**src/rtl/axis_video_stats.sv**
```systemverilog
// Per-frame statistics sink for an RGB565 AXI4-Stream video path.
// Measures width, height, pixel count and luma sum per frame, flags framing errors, drives an LED brightness byte.
module axis_video_stats #(
    parameter int CNT_W      = 12,
    parameter int LUMA_SHIFT = 18
) (
    input  logic             clk,
    input  logic             reset,
    input  logic [15:0]      s_axis_video_tdata,
    input  logic             s_axis_video_tvalid,
    output logic             s_axis_video_tready,
    input  logic             s_axis_video_tuser,
    input  logic             s_axis_video_tlast,
    output logic             stat_valid,
    output logic [CNT_W-1:0] frame_width,
    output logic [CNT_W-1:0] frame_height,
    output logic [23:0]      pixel_count,
    output logic [31:0]      luma_sum,
    output logic             frame_err,
    output logic [15:0]      frame_count,
    output logic [7:0]       LED
);

    typedef enum logic {WAIT_SOF, IN_FRAME} state_t;

    localparam logic [CNT_W-1:0] CNT_MAX = '1;
    localparam logic [CNT_W-1:0] CNT_ONE = CNT_W'(1);

    state_t           state_q;
    logic             rdy_q;
    logic [CNT_W-1:0] col_q, col_d, row_q, row_d, wid_q, wid_d;
    logic [23:0]      pix_q, pix_d;
    logic [31:0]      acc_q, acc_d;
    logic             err_q, err_d;
    logic [7:0]       y_q;
    logic             yv_q;

    logic             beat, sof, close, take;
    logic [7:0]       r8, g8, b8, y_c;
    logic [10:0]      ysum;
    logic [CNT_W-1:0] col_b, row_b, wid_b, col_inc;
    logic [23:0]      pix_b;
    logic             err_b;
    logic [31:0]      luma_close, luma_shr;
    logic [7:0]       led_c;

    assign s_axis_video_tready = rdy_q;

    assign beat  = s_axis_video_tvalid & rdy_q;
    assign sof   = beat & s_axis_video_tuser;
    assign close = sof & (state_q == IN_FRAME);
    assign take  = beat & (s_axis_video_tuser | (state_q == IN_FRAME));

    assign r8   = {s_axis_video_tdata[15:11], s_axis_video_tdata[15:13]};
    assign g8   = {s_axis_video_tdata[10:5],  s_axis_video_tdata[10:9]};
    assign b8   = {s_axis_video_tdata[4:0],   s_axis_video_tdata[4:2]};
    assign ysum = 11'(r8) * 11'd2 + 11'(g8) * 11'd5 + 11'(b8);
    assign y_c  = ysum[10:3];

    // A start-of-frame beat is counted against freshly cleared frame state.
    assign col_b   = sof ? '0 : col_q;
    assign row_b   = sof ? '0 : row_q;
    assign wid_b   = sof ? '0 : wid_q;
    assign pix_b   = sof ? '0 : pix_q;
    assign err_b   = sof ? 1'b0 : err_q;
    assign col_inc = (col_b == CNT_MAX) ? CNT_MAX : col_b + CNT_ONE;

    always_comb begin
        col_d = col_q;
        row_d = row_q;
        wid_d = wid_q;
        pix_d = pix_q;
        err_d = err_q;
        if (take) begin
            pix_d = pix_b + 24'd1;
            row_d = row_b;
            wid_d = wid_b;
            col_d = col_inc;
            err_d = err_b | (col_b == CNT_MAX) | ((col_inc == CNT_MAX) & ~s_axis_video_tlast);
            if (s_axis_video_tlast) begin
                col_d = '0;
                row_d = (row_b == CNT_MAX) ? CNT_MAX : row_b + CNT_ONE;
                if (row_b == '0)
                    wid_d = col_inc;
                else if (col_inc != wid_b)
                    err_d = 1'b1;
            end
        end
    end

    // The last pixel's luma may still sit in the pipeline register at close time.
    always_comb begin
        acc_d = acc_q;
        if (sof)
            acc_d = '0;
        else if (yv_q)
            acc_d = acc_q + {24'd0, y_q};
    end

    assign luma_close = acc_q + (yv_q ? {24'd0, y_q} : 32'd0);
    assign luma_shr   = luma_close >> LUMA_SHIFT;
    assign led_c      = (|luma_shr[31:8]) ? 8'hFF : luma_shr[7:0];

    always_ff @(posedge clk) begin
        if (reset) begin
            state_q      <= WAIT_SOF;
            rdy_q        <= 1'b0;
            col_q        <= '0;
            row_q        <= '0;
            wid_q        <= '0;
            pix_q        <= '0;
            acc_q        <= '0;
            err_q        <= 1'b0;
            y_q          <= '0;
            yv_q         <= 1'b0;
            stat_valid   <= 1'b0;
            frame_width  <= '0;
            frame_height <= '0;
            pixel_count  <= '0;
            luma_sum     <= '0;
            frame_err    <= 1'b0;
            frame_count  <= '0;
            LED          <= '0;
        end else begin
            rdy_q      <= 1'b1;
            col_q      <= col_d;
            row_q      <= row_d;
            wid_q      <= wid_d;
            pix_q      <= pix_d;
            acc_q      <= acc_d;
            err_q      <= err_d;
            y_q        <= y_c;
            yv_q       <= take;
            stat_valid <= close;
            if (sof)
                state_q <= IN_FRAME;
            if (close) begin
                frame_width  <= wid_q;
                frame_height <= row_q;
                pixel_count  <= pix_q;
                luma_sum     <= luma_close;
                frame_err    <= err_q | (col_q != '0);
                frame_count  <= frame_count + 16'd1;
                LED          <= led_c;
            end
        end
    end

endmodule
```
**config.mk**
```make
export PLATFORM = asap7
export DESIGN_NAME = axis_video_stats
export DESIGN_NICKNAME = d
export VERILOG_FILES = /design/src/rtl/axis_video_stats.sv
export SDC_FILE = /design/constraint.sdc
export NUM_CORES = 1
export LEC_CHECK = 0
export BUFFER_PORTS_ARGS = -buffer_cell BUFx4_ASAP7_75t_R
export CAP_MARGIN = 20
export CORE_ASPECT_RATIO = 1.25
export CORE_UTILIZATION = 55
export CORNER = TC
export CTS_BUF_LIST = BUFx8_ASAP7_75t_R
export CTS_CLUSTER_SIZE = 30
export DETAILED_ROUTE_END_ITERATION = 10
export GPL_TIMING_DRIVEN = 0
export PLACE_DENSITY = 0.8
export SYNTH_ARGS = -nofsm -noshare
export SYNTH_HDL_FRONTEND = slang
export SYNTH_SLANG_ARGS = --single-unit
export TNS_END_PERCENT = 30
```
**constraint.sdc**
```tcl
# times in ps, capacitances in fF
create_clock -name clk -period 540 [get_ports clk]
set_input_delay 108 -clock clk [delete_from_list [all_inputs] [get_ports clk]]
set_output_delay 108 -clock clk [all_outputs]
set_load 5 [all_outputs]
```
==> summary.md, run 1 <==
| Metric | Value |
|---|---|
| Effective utilization at floorplan | `between 50% and 60%` |
| Worst setup EP type | `flop` |
| Maximum fanout along the worst path | `4` |
| Endpoint of the worst register-to-register path | `LED[0]` |
| Leakage Power | `186 nW` |
| Number of buffers added by the clock tree synthesis step | `24` |
| Violation count after the first detailed-route iteration | `257` |
| Transition at the pin with the smallest max-transition slack | `~110 ps` |
| Power Total | `approximately 0.98 mW` |
| First-pass GRT wire length | `~4900 um` |
| Min-Delay Endpoint | `col_q[11]` |
| GR Util All Layers | `approximately 10%` |
| Worst setup startpoint | `s_axis_video_tdata[6]` |
| IO buf count | `around 130` |
| Final core utilization | `63.9%` |
| Global route overflow | `0` |
| Post CTS Setup Buffer Count | `0` |
| Count of vias placed by the detailed router | `10700` |
| Post-Synthesis Mean Instance Area | `approximately 0.13 um^2` |
| Maximum number of pins on one net before global-route repair | `12` |
| H-tree levels | `1` |
| DPL Wire Length | `2350 um` |
| Detail Route Antenna Nets | `0` |
| R2R Path Start | `acc_q[1]` |
| Number of synthesis warnings | `1` |
| Clock slew at the register clock pins of the worst setup and hold paths | `approximately 17 ps` |
| Startpoint type of the worst setup path | `input port` |
| Final Routed Wirelength | `approximately 3100 um` |
| RSZ-0062 raised after global routing | `false` |
| Quantity of gates resized following cts | `0` |
| Final setup slack of the worst path | `28.1 ps` |
| Vias in the first global route | `10100` |
| Number of nets produced by synthesis | `between 1000 and 1500` |
| Pwr Density | `5480 mW/mm^2` |
| Fin. Hold Viols | `0` |
| Hold/Removal Path Class | `input port to flop` |
| Final net count | `1364` |
| Number of distinct library cells after synthesis | `38` |
| Number of pins exceeding their max-slew limit in the final report | `0` |
| Hold Crit Start | `s_axis_video_tlast` |
| Number of detailed-route iterations in the first pass | `4` |
| WHS | `57.6 ps` |
| Worst reg-to-reg path cell count | `12` |
| Sequential share of the synthesized area | `between 30% and 40%` |
| Maximum clock frequency | `1950 MHz` |
| Mapped Cells | `between 1000 and 1500` |
| Number of top-level design ports | `128` |
| Ratio of cells with drive above 1 in the final layout | `around 43%` |
| Data required time at the worst endpoint | `~610 ps` |
| Flop2flop setup slack | `approximately 74 ps` |
| Max-Cap Viols | `0` |
| Weighted congestion at the end of routability-driven global placement | `slightly below 0.6` |
| DRC Markers | `0` |
| Clock Tree Buf Depth | `3` |
| Worst setup skew after layout | `~6.5 ps` |
| Yosys reg bits | `210` |
| Period utilisation layout | `~95%` |
| Number of endpoints failing setup at the final stage | `0` |
| Post-detailed-route wirelength per cell | `2.12 um` |
| Layout area overhead | `14.3%` |
| Worst supply voltage drop on vdd | `roughly 0.0023 V` |
| Clock period minus worst slack | `about 510 ps` |
| Floorplan die area | `approximately 360 um^2` |
| Worst Hold Depth | `2` |
| Hold_buf cts | `0` |
| Cell Area, Synth | `roughly 160 um^2` |
| Kind of critical path | `input port to flop` |
| Final cell count without fillers | `~1500` |
| Latest clock arrival within the worst-skew pair | `around 82 ps` |
| Fillers | `~1500` |
| CTS tree | `done` |
| Placed insts | `1440` |
| Critical Path AT | `around 590 ps` |
| CTS Root Cell | `BUFx8_ASAP7_75t_R` |
| Via count normalized by instance count | `slightly above 7` |
| Die X | `between 15 and 20 um` |
| Die Span Y | `roughly 21 um` |
| Relative slew slack | `between 60 and 70%` |
| Number of placement rows | `69` |
| Outcome | `finished clean` |
| TritonCTS sink count | `210` |
| Placeable core region | `around 280 um^2` |
| Place WS | `-54.9 ps` |
| Number of diodes | `0` |
-- logic make-up (layout without fill, tap and decap cells) --
group | Yosys count | after routing | synth area share, %
AOI/OAI and AO/OA | 220 | 220 | 18.0
xor gates and xnor gates | 89 | 89 | 9.11
adders and majority gates | 25 | 25 | 2.79
buffers and inverters | 229 | 392 | 7.74
DFF | 210 | 210 | 39.0
and+or+nand+nor | 404 | 404 | 23.4
-- power breakdown --
group | switching [mW] | internal [mW] | leakage (nW)
logic | 0.0699 | 0.0758 | 133
clock network | 0.157 | 0.184 | 7.20
registers | 0.0138 | 0.482 | 46.1
-- worst max path at each step --
stage                     endpoint  cells after the start  slack, ps
final                       y_q[6]                     16         28
after global routing        y_q[6]                     16          9
after CTS                   y_q[6]                     16         27
after detailed placement    y_q[6]                     16        -55
after global placement      y_q[6]                     16        -49
after floorplan             y_q[6]                     16        -20
-- layout by cell type (no fill, tap or decap), drive strengths merged, types with 21 or more instances in the layout --
cell type,n
OR4,30
DFFHQN,210
OR3,76
XOR2,50
AND2,109
OAI21,22
OA211,73
XNOR2,39
AO21,30
OR2,35
OA21,21
INV,168
NOR2,24
BUF,224
AND3,25
NAND2,77
-- registers in the layout, indices dropped and copies added, names as in the netlist --
| name | flops |
|---|---|
| pix_q | 24 |
| y_q | 8 |
| err_q | 1 |
| frame_height | 12 |
| yv_q | 1 |
| frame_width | 12 |
| state_q | 1 |
| frame_count | 16 |
| frame_err | 1 |
| pixel_count | 24 |
| s_axis_video_tready | 1 |
| col_q | 12 |
| stat_valid | 1 |
| acc_q | 32 |
| luma_sum | 32 |
| row_q | 12 |
| wid_q | 12 |
| LED | 8 |
-- worst max-delay path, stage by stage --
cell	delay (ps)
BUFx4_ASAP7_75t_R	25
XOR2x2_ASAP7_75t_R	37
FAx1_ASAP7_75t_R	37
INVx1_ASAP7_75t_R	18
FAx1_ASAP7_75t_R	75
FAx1_ASAP7_75t_R	31
INVx1_ASAP7_75t_R	24
FAx1_ASAP7_75t_R	34
INVx1_ASAP7_75t_R	19
MAJx2_ASAP7_75t_R	31
MAJx2_ASAP7_75t_R	31
INVx2_ASAP7_75t_R	9
MAJx2_ASAP7_75t_R	24
MAJx2_ASAP7_75t_R	26
XNOR2x2_ASAP7_75t_R	34
AND2x2_ASAP7_75t_R	19
-- cell usage after synthesis --
| cell type | n | share of area, % |
|---|---|---|
| OR4x2_ASAP7_75t_R | 1 | 0.074 |
| AND4x1_ASAP7_75t_R | 10 | 0.65 |
| NAND2x1_ASAP7_75t_R | 77 | 4.3 |
| AOI221x1_ASAP7_75t_R | 11 | 1.4 |
| OA31x2_ASAP7_75t_R | 2 | 0.28 |
| FAx1_ASAP7_75t_R | 15 | 2.0 |
| BUFx3_ASAP7_75t_R | 5 | 0.28 |
| XNOR2x2_ASAP7_75t_R | 38 | 3.9 |
| OR5x1_ASAP7_75t_R | 11 | 0.82 |
| AOI21x1_ASAP7_75t_R | 6 | 0.45 |
| DFFHQNx1_ASAP7_75t_R | 210 | 39 |
| AO21x1_ASAP7_75t_R | 30 | 1.7 |
| AO221x1_ASAP7_75t_R | 4 | 0.37 |
| AO211x2_ASAP7_75t_R | 3 | 0.45 |
| OAI22x1_ASAP7_75t_R | 20 | 1.9 |
| AND5x1_ASAP7_75t_R | 3 | 0.22 |
| MAJx2_ASAP7_75t_R | 10 | 0.84 |
| OAI21x1_ASAP7_75t_R | 22 | 1.6 |
| NOR2x1_ASAP7_75t_R | 24 | 1.3 |
| NOR3x1_ASAP7_75t_R | 2 | 0.20 |
| OA22x2_ASAP7_75t_R | 5 | 0.46 |
| BUFx2_ASAP7_75t_R | 65 | 3.0 |
| XOR2x2_ASAP7_75t_R | 50 | 5.1 |
| AND3x1_ASAP7_75t_R | 25 | 1.4 |
| INVx2_ASAP7_75t_R | 1 | 0.037 |
| INVx1_ASAP7_75t_R | 158 | 4.4 |
| OR2x2_ASAP7_75t_R | 35 | 2.0 |
| AO32x1_ASAP7_75t_R | 2 | 0.15 |
| AOI211x1_ASAP7_75t_R | 16 | 1.8 |
| AND2x2_ASAP7_75t_R | 109 | 6.1 |
| XNOR2x1_ASAP7_75t_R | 1 | 0.11 |
| OA211x2_ASAP7_75t_R | 73 | 5.4 |
| AO31x2_ASAP7_75t_R | 3 | 0.45 |
| OA21x2_ASAP7_75t_R | 21 | 1.4 |
| AO22x1_ASAP7_75t_R | 2 | 0.17 |
| OR3x1_ASAP7_75t_R | 76 | 4.2 |
| OR4x1_ASAP7_75t_R | 29 | 1.9 |
| NAND3x1_ASAP7_75t_R | 2 | 0.20 |
-- routing by layer --
| metal | track usage (%) | vias to the layer above | wire length, um |
|---|---|---|---|
| M2 | 22.7 | 5803 | 1160 |
| M1 | - | 4197 | - |
| M5 | 2.32 | 2 | 91 |
| M4 | 2.83 | 115 | 288 |
| M3 | 22.3 | 566 | 1590 |
| M6 | 0 | 0 | 0 |
| M7 | 0 | - | 0 |
-- through the flow --
step / cell area (um^2) / TNS (ps)
final: 179 / 0
after global routing: 179 / 0
after CTS: 179 / 0
after detailed placement: 174 / -86.9
after global placement: 174 / -73.3
after floorplan: 157 / -19.7
-- area by class of cell --
| type | count | area, um^2 | area share, % |
|---|---|---|---|
| multi-input combinational | 738 | 83.5 | 46.5 |
| sequential | 210 | 61.2 | 34.1 |
| timing repair buffer | 125 | 12.8 | 7.11 |
| inverter | 159 | 6.98 | 3.89 |
| buffer | 70 | 5.37 | 2.99 |
| clock buffer | 29 | 5.07 | 2.83 |
| tap | 138 | 4.02 | 2.24 |
| clock inverter | 9 | 0.423 | 0.236 |
No activity file was read; power rests on OpenSTA's default activity.
==> run 2: changes to the inputs <==
--- a/config.mk
+++ b/config.mk
@@ -5,16 +5,17 @@
 export SDC_FILE = /design/constraint.sdc
 export NUM_CORES = 1
 export LEC_CHECK = 0
+export ABC_AREA = 1
 export BUFFER_PORTS_ARGS = -buffer_cell BUFx4_ASAP7_75t_R
 export CAP_MARGIN = 20
 export CORE_ASPECT_RATIO = 1.25
-export CORE_UTILIZATION = 55
+export CORE_UTILIZATION = 56
 export CORNER = TC
 export CTS_BUF_LIST = BUFx8_ASAP7_75t_R
 export CTS_CLUSTER_SIZE = 30
 export DETAILED_ROUTE_END_ITERATION = 10
 export GPL_TIMING_DRIVEN = 0
-export PLACE_DENSITY = 0.8
+export PLACE_DENSITY = 0.81
 export SYNTH_ARGS = -nofsm -noshare
 export SYNTH_HDL_FRONTEND = slang
 export SYNTH_SLANG_ARGS = --single-unit
==> run 2 against run 1 <==
  * Non-clock buffer count shrank 8
  * Area after synthesis grew 12%
  * Clock-buffer cell count grew 3
  * Global-route usage grew 0.90 points
  * Synthesized cell count grew 23%
  * Hold slack lost 5.0 ps
  * Final area grew 11%
  * Cell count grew 19%
  * Critical path type unchanged
  * Largest cell class unchanged
  * Largest power group unchanged
==> summary.md, run 2 <==
| Metric | Value |
|---|---|
| Fillers | `roughly 1700` |
| Sequential share of the synthesized area | `34.8%` |
| Critical Path AT | `about 540 ps` |
| Clock Tree Buf Depth | `3` |
| Power Total | `just over 1 mW` |
| Max-Cap Viols | `0` |
| Transition at the pin with the smallest max-transition slack | `approximately 130 ps` |
| Die X | `between 15 and 20 um` |
| Hold/Removal Path Class | `flop to flop` |
| CTS Root Cell | `BUFx8_ASAP7_75t_R` |
| Finished Cell Area | `around 200 um^2` |
| Vias in the first global route | `11500` |
| Number of top-level design ports | `roughly 130` |
| Mapped Cells | `between 1000 and 1500` |
| Final cell count without fillers | `about 1800` |
| Cell Area, Synth | `between 150 and 200 um^2` |
| Maximum clock frequency | `about 2100 MHz` |
| Dominant combinational cell family by area after synthesis | `simple AND/OR/NAND/NOR gates` |
| Number of distinct library cells after synthesis | `between 40 and 50` |
| Commonest cells after routing, fill and taps aside | `INVx1_ASAP7_75t_R (257), DFFHQNx1_ASAP7_75t_R (210), NOR2x1_ASAP7_75t_R (139)` |
| Hold_buf cts | `0` |
| Most frequent standard cell in the layout excluding fill and tap cells | `INVx1_ASAP7_75t_R` |
| GR Util All Layers | `roughly 11%` |
| Number of detailed-route iterations in the first pass | `3` |
| Clock slew at the register clock pins of the worst setup and hold paths | `approximately 16 ps` |
| Top cell type's share of synthesized area | `a little over a third` |
| Yosys reg bits | `210` |
| First-pass GRT wire length | `between 5000 and 6000 um` |
| H-tree levels | `1` |
| RSZ-0062 raised after global routing | `false` |
| Number of pins exceeding their max-slew limit in the final report | `0` |
| Number of synthesis warnings | `1` |
| Worst Hold Depth | `1` |
| Number of diodes | `0` |
| Leading cell types by total area after synthesis | `DFFHQNx1_ASAP7_75t_R (35%), NOR2x1_ASAP7_75t_R (6.9%), AOI21x1_ASAP7_75t_R (6.4%), INVx1_ASAP7_75t_R (6.3%), AO21x1_ASAP7_75t_R (5.7%)` |
| Period utilisation layout | `approximately nine tenths` |
| Outcome | `finished clean` |
| Number of nets produced by synthesis | `~1500` |
| Violation count after the first detailed-route iteration | `223` |
| TritonCTS sink count | `210` |
| Via count normalized by instance count | `a little under 7` |
| Placeable core region | `between 300 and 400 um^2` |
| Post-detailed-route wirelength per cell | `2.09 um` |
| Startpoint type of the worst setup path | `input port` |
| Relative slew slack | `about three fifths` |
| Worst setup EP type | `flop` |
| Fin. Hold Viols | `0` |
| Final net count | `1634` |
| Number of placement rows | `73` |
| Placed insts | `approximately 1700` |
| XOR/XNOR Fraction of Synth Area | `4.87%` |
| Clock period minus worst slack | `around 480 ps` |
| Placed cell areas | `a little under 200 um^2` |
| Leakage Power | `198 nW` |
| Number of buffers added by the clock tree synthesis step | `24` |
| Post-synthesis compound-gate area fraction | `between 20% and 30%` |
| Effective utilization at floorplan | `between 50% and 60%` |
| IO buf count | `approximately 130` |
| Worst reg-to-reg path cell count | `12` |
| Latest clock arrival within the worst-skew pair | `roughly 82 ps` |
| Cell accounting for the most synthesized area | `DFFHQNx1_ASAP7_75t_R` |
| Worst supply voltage drop on vdd | `0.00270 V` |
| Ratio of cells with drive above 1 in the final layout | `30.1%` |
| Number of endpoints failing setup at the final stage | `0` |
| Die Span Y | `around 22 um` |
| Primary flip-flop cell chosen by synthesis mapping | `DFFHQNx1_ASAP7_75t_R` |
| Global route overflow | `0` |
| Ranking of synthesized cells by instance count | `INVx1_ASAP7_75t_R (252), DFFHQNx1_ASAP7_75t_R (210), NOR2x1_ASAP7_75t_R (139)` |
| Quantity of gates resized following cts | `0` |
| Adder-cell area share of the yosys netlist | `between 1.5 and 2%` |
| Worst setup skew after layout | `between 5 and 6 ps` |
| Pwr Density | `about 5200 mW/mm^2` |
| Simple-gate share of the synthesized area | `26.2%` |
| Most frequent cell after synthesis | `INVx1_ASAP7_75t_R` |
| Count of vias placed by the detailed router | `between 10000 and 15000` |
| Maximum fanout along the worst path | `8` |
| CTS tree | `done` |
| Weighted congestion at the end of routability-driven global placement | `0.595` |
| Post-Synthesis Mean Instance Area | `0.122 um^2` |
| Final core utilization | `between 60% and 70%` |
| DRC Markers | `0` |
| Post CTS Setup Buffer Count | `0` |
| Registers with the most flip-flops | `acc_q x32, luma_sum x32` |
| Final Routed Wirelength | `3680 um` |
| Layout area overhead | `13.3%` |
| Floorplan die area | `around 390 um^2` |
| Detail Route Antenna Nets | `0` |
| Kind of critical path | `input port to flop` |
| Data required time at the worst endpoint | `607 ps` |
| DPL Wire Length | `2930 um` |
| Maximum number of pins on one net before global-route repair | `13` |
| Post-synthesis async set-or-reset flop share | `0%` |
==> run 2: changes by cell type after synthesis, sizes merged, moves of 63 or more <==
cell / previous run / this run
NOR2: 24 / 146
INV: 159 / 259
AOI21: 6 / 96
AO21: 30 / 115
OA211: 73 / 5
OR3: 76 / 8
OA21: 21 / 84
==> run 2: path summary, 6_finish.rpt <==
kind	start	end	slack (ps)
min	frame_height[6]	frame_height[6]	53
max reg2reg	y_q[0]	LED[3]	148
max	s_axis_video_tdata[10]	y_q[6]	64
min reg2reg	frame_height[6]	frame_height[6]	53
==> run 2: layout make-up <==
class,instances,area (um^2),share of cell area (%)
Tap cell,146,4.26,2.14
Clock inverter,12,0.700,0.351
Inverter,259,11.5,5.75
Clock buffer,32,5.60,2.81
Timing Repair Buffer,125,12.8,6.41
Buffer,62,5.07,2.55
Sequential cell,210,61.2,30.7
Multi-Input combinational cell,916,98.1,49.2
==> run 2: critical path: stages <==
cell and delay (ps):
BUFx2_ASAP7_75t_R 27, XOR2x2_ASAP7_75t_R 41, FAx1_ASAP7_75t_R 37, INVx1_ASAP7_75t_R 17, FAx1_ASAP7_75t_R 82, FAx1_ASAP7_75t_R 39
INVx1_ASAP7_75t_R 25, FAx1_ASAP7_75t_R 37, AO21x1_ASAP7_75t_R 29, AO21x1_ASAP7_75t_R 23, NAND2x1_ASAP7_75t_R 12, AO21x1_ASAP7_75t_R 27
AOI21x1_ASAP7_75t_R 13, OA21x2_ASAP7_75t_R 24
==> run 2: logic make-up after synthesis <==
family	Yosys count
buf+inv	321
flops	210
simple gates	469
compound gates	379
xor+xnor	53
fa+ha+maj	15
==> run 2: stage by stage <==
step	worst slack, ps	setup TNS (ps)	hold WS [ps]
after global routing	41.4	0	54.0
final	63.9	0	52.6
after global placement	-14.8	-19.8	52.9
after CTS	67.1	0	53.2
after floorplan	15.0	0	51.4
after detailed placement	-21.0	-28.6	53.1
==> run 2: report_power, final <==
part / internal (mW) / switching (mW) / total, mW
sequential: 0.482 / 0.0119 / 0.494
clock: 0.205 / 0.168 / 0.373
combinational: 0.0723 / 0.0938 / 0.166
total: 0.760 / 0.273 / 1.03
==> run 2: per-layer routing <==
metal | track usage [%] | routed length [um] | up-vias
M7 | 0 | 0 | -
M6 | 0 | 0 | 0
M5 | 2.20 | 102 | 2
M4 | 1.91 | 302 | 113
M3 | 26.8 | 2050 | 583
M2 | 23.1 | 1230 | 6668
M1 | - | - | 4861
==> run 3: changes to the inputs <==
--- a/config.mk
+++ b/config.mk
@@ -9,13 +9,13 @@
 export BUFFER_PORTS_ARGS = -buffer_cell BUFx4_ASAP7_75t_R
 export CAP_MARGIN = 20
 export CORE_ASPECT_RATIO = 1.25
-export CORE_UTILIZATION = 56
+export CORE_UTILIZATION = 62
 export CORNER = TC
 export CTS_BUF_LIST = BUFx8_ASAP7_75t_R
 export CTS_CLUSTER_SIZE = 30
 export DETAILED_ROUTE_END_ITERATION = 10
 export GPL_TIMING_DRIVEN = 0
-export PLACE_DENSITY = 0.81
+export PLACE_DENSITY = 0.84
 export SYNTH_ARGS = -nofsm -noshare
 export SYNTH_HDL_FRONTEND = slang
 export SYNTH_SLANG_ARGS = --single-unit
==> constraint.sdc (replaced) <==
# times in ps, capacitances in fF
create_clock -name clk -period 510 [get_ports clk]
set_input_delay 102 -clock clk [delete_from_list [all_inputs] [get_ports clk]]
set_output_delay 102 -clock clk [all_outputs]
set_load 5 [all_outputs]
==> run 3 against run 2 <==
  * Register-to-register slack worse by 30 ps
  * Sequential cell count is the same
  * Clock skew shrank 0.66 ps
  * Combinational power up 6%
  * Sequential power grew 6.1%
  * First-iteration DRC count decreased by 19%
  * Hold slack improved by 0.25 ps
  * Via count rose by 0.47%
  * Setup slack got worse by 14 ps
  * Critical path type unchanged
  * Critical endpoint unchanged
  * Largest power group unchanged
==> summary.md, run 3 (synthesized netlist as in run 2, its figures left out) <==
| Metric | Value |
|---|---|
| GR Util All Layers | `between 10% and 20%` |
| Data required time at the worst endpoint | `around 580 ps` |
| Maximum number of pins on one net before global-route repair | `13` |
| Placed insts | `between 1500 and 2000` |
| Switching power | `between 0.2 and 0.3 mW` |
| Layout area overhead | `12.8%` |
| Post-detailed-route wirelength per cell | `about 2.1 um` |
| Maximum clock frequency | `~2200 MHz` |
| Clock period minus worst slack | `461 ps` |
| Commonest cells after routing, fill and taps aside | `INVx1_ASAP7_75t_R (261), DFFHQNx1_ASAP7_75t_R (210), NOR2x1_ASAP7_75t_R (139)` |
| Worst setup EP type | `flop` |
| Finished Cell Area | `just under 200 um^2` |
| Clock Tree Buf Depth | `3` |
| Worst path cell trace | `BUFx4, XOR2x2, FAx1, INVx1, FAx1, FAx1, INVx1, FAx1, AO21x1, AO21x1, NAND2x1, AO21x1, AOI21x1, OA21x2` |
| Worst supply voltage drop on vdd | `between 0.002 and 0.0025 V` |
| Hold_buf cts | `0` |
| Quantity of gates resized following cts | `0` |
| Fin. Hold Viols | `0` |
| TritonCTS sink count | `210` |
| DRC Markers | `0` |
| Critical-path cell with the highest stage delay | `FAx1_ASAP7_75t_R` |
| Buffers & Inverters on Critical Path | `3` |
| Place WS | `-35.2 ps` |
| Floorplan die area | `~360 um^2` |
| Violation count after the first detailed-route iteration | `181` |
| Leakage Power | `roughly 200 nW` |
| RSZ-0062 raised after global routing | `false` |
| Final setup slack of the worst path | `around 49 ps` |
| Flop2flop setup slack | `118 ps` |
| Hold/Removal Path Class | `flop to flop` |
| Final net count | `around 1600` |
| Number of diodes | `0` |
| Latest clock arrival within the worst-skew pair | `82 ps` |
| Effective utilization at floorplan | `62.9%` |
| Number of detailed-route iterations in the first pass | `4` |
| Via count normalized by instance count | `around 7` |
| IO buf count | `around 130` |
| Sequential power share | `between 40% and 50%` |
| Global route overflow | `0` |
| Relative slew slack | `56.4%` |
| Cell class contributing the biggest share of worst-path delay | `adder cells` |
| H-tree levels | `1` |
| Die X | `about 17 um` |
| Number of endpoints failing setup at the final stage | `0` |
| Largest incremental delay on the critical path | `81 ps` |
| DPL Wire Length | `2900 um` |
| Placed cell areas | `just under 200 um^2` |
| Max-Cap Viols | `0` |
| Most frequent standard cell in the layout excluding fill and tap cells | `INVx1_ASAP7_75t_R` |
| Count of vias placed by the detailed router | `between 10000 and 15000` |
| Ratio of cells with drive above 1 in the final layout | `29.7%` |
| Number of top-level design ports | `128` |
| Pwr Density | `between 5000 and 6000 mW/mm^2` |
| Area of the multi-input gates | `about 100 um^2` |
| Portion of total power attributed to combinational logic | `around 16%` |
| Number of buffers added by the clock tree synthesis step | `24` |
| Post CTS Setup Buffer Count | `0` |
| Placeable core region | `~280 um^2` |
| Die Span Y | `20.8 um` |
| Registers with the most flip-flops | `acc_q x32, luma_sum x32` |
| Int Pwr | `0.790 mW` |
| CTS tree | `done` |
| Maximum fanout along the worst path | `4` |
| CTS Root Cell | `BUFx8_ASAP7_75t_R` |
| Period utilisation layout | `around 90%` |
| Vias in the first global route | `between 10000 and 15000` |
| Kind of critical path | `input port to flop` |
| Clock network fraction of total power | `34.6%` |
| Switching power share of the total | `roughly a quarter` |
| Crit-path most repeated cell | `FAx1_ASAP7_75t_R` |
| Final Routed Wirelength | `approximately 3600 um` |
| Clock slew at the register clock pins of the worst setup and hold paths | `about 15 ps` |
| Transition at the pin with the smallest max-transition slack | `139 ps` |
| Number of pins exceeding their max-slew limit in the final report | `0` |
| Fillers | `~1500` |
| Outcome | `finished clean` |
| First-pass GRT wire length | `about 5700 um` |
| Worst setup skew after layout | `approximately 5.1 ps` |
| Critical Path AT | `approximately 530 ps` |
| Total area of sequential cells | `between 60 and 70 um^2` |
| Weighted congestion at the end of routability-driven global placement | `a little under 0.6` |
| Detail Route Antenna Nets | `0` |
| Number of placement rows | `69` |
| Startpoint type of the worst setup path | `input port` |
| Final cell count without fillers | `between 1500 and 2000` |
## run 3: metrics by stage
stage / setup TNS, ps / power (mW) / hold WS [ps] / utilization [%]
2_1_floorplan: 0 / 0.687 / 51.4 / -
3_3_place_gp: -49.8 / 0.713 / 53.0 / 68.9
3_5_place_dp: -80.7 / 0.715 / 52.9 / 68.9
4_1_cts: 0 / 1.07 / 52.6 / 70.9
5_1_grt: 0 / 1.10 / 51.8 / 70.9
6_report: 0 / 1.07 / 52.8 / 70.9
## run 3: layer usage
layer	vias to the layer above	global-route usage [%]	routed length, um
M1	4857	-	-
M2	6671	26.2	1210
M3	616	28.5	1980
M4	140	2.23	322
M5	0	3.03	134
M6	0	0	0
M7	-	0	0
## run 3: worst paths after layout
path,from,end,cells past startpoint
max,s_axis_video_tdata[6],y_q[6],14
min,frame_height[2],frame_height[2],1
max reg2reg,acc_q[1],LED[2],13
min reg2reg,frame_height[2],frame_height[2],1
## run 3: cell type report
type,instances,share of cell area [%]
Clock inverter,10,0.243
Timing Repair Buffer,125,6.43
Buffer,62,2.56
Multi-Input combinational cell,916,49.4
Clock buffer,30,2.65
Inverter,259,5.78
Tap cell,138,2.03
Sequential cell,210,30.9
## run 3: power groups by stage
stage | clock (mW) | combinational, mW | sequential [mW]
after floorplan | 0 | 0.149 | 0.539
after global placement | 0 | 0.174 | 0.540
after detailed placement | 0 | 0.175 | 0.540
after CTS | 0.372 | 0.176 | 0.524
after global routing | 0.388 | 0.184 | 0.524
final | 0.371 | 0.176 | 0.524
## run 3: worst register-to-register path: stages (launching register included)
cell                  delay (ps)
DFFHQNx1_ASAP7_75t_R          63
INVx1_ASAP7_75t_R             25
FAx1_ASAP7_75t_R              27
INVx1_ASAP7_75t_R             18
AND2x2_ASAP7_75t_R            26
OAI21x1_ASAP7_75t_R           14
OAI21x1_ASAP7_75t_R           24
NAND3x1_ASAP7_75t_R           43
INVx2_ASAP7_75t_R             22
NAND2x1_ASAP7_75t_R           19
NAND2x1_ASAP7_75t_R           19
NAND2x1_ASAP7_75t_R           27
NOR3x2_ASAP7_75t_R            32
AOI21x1_ASAP7_75t_R           21
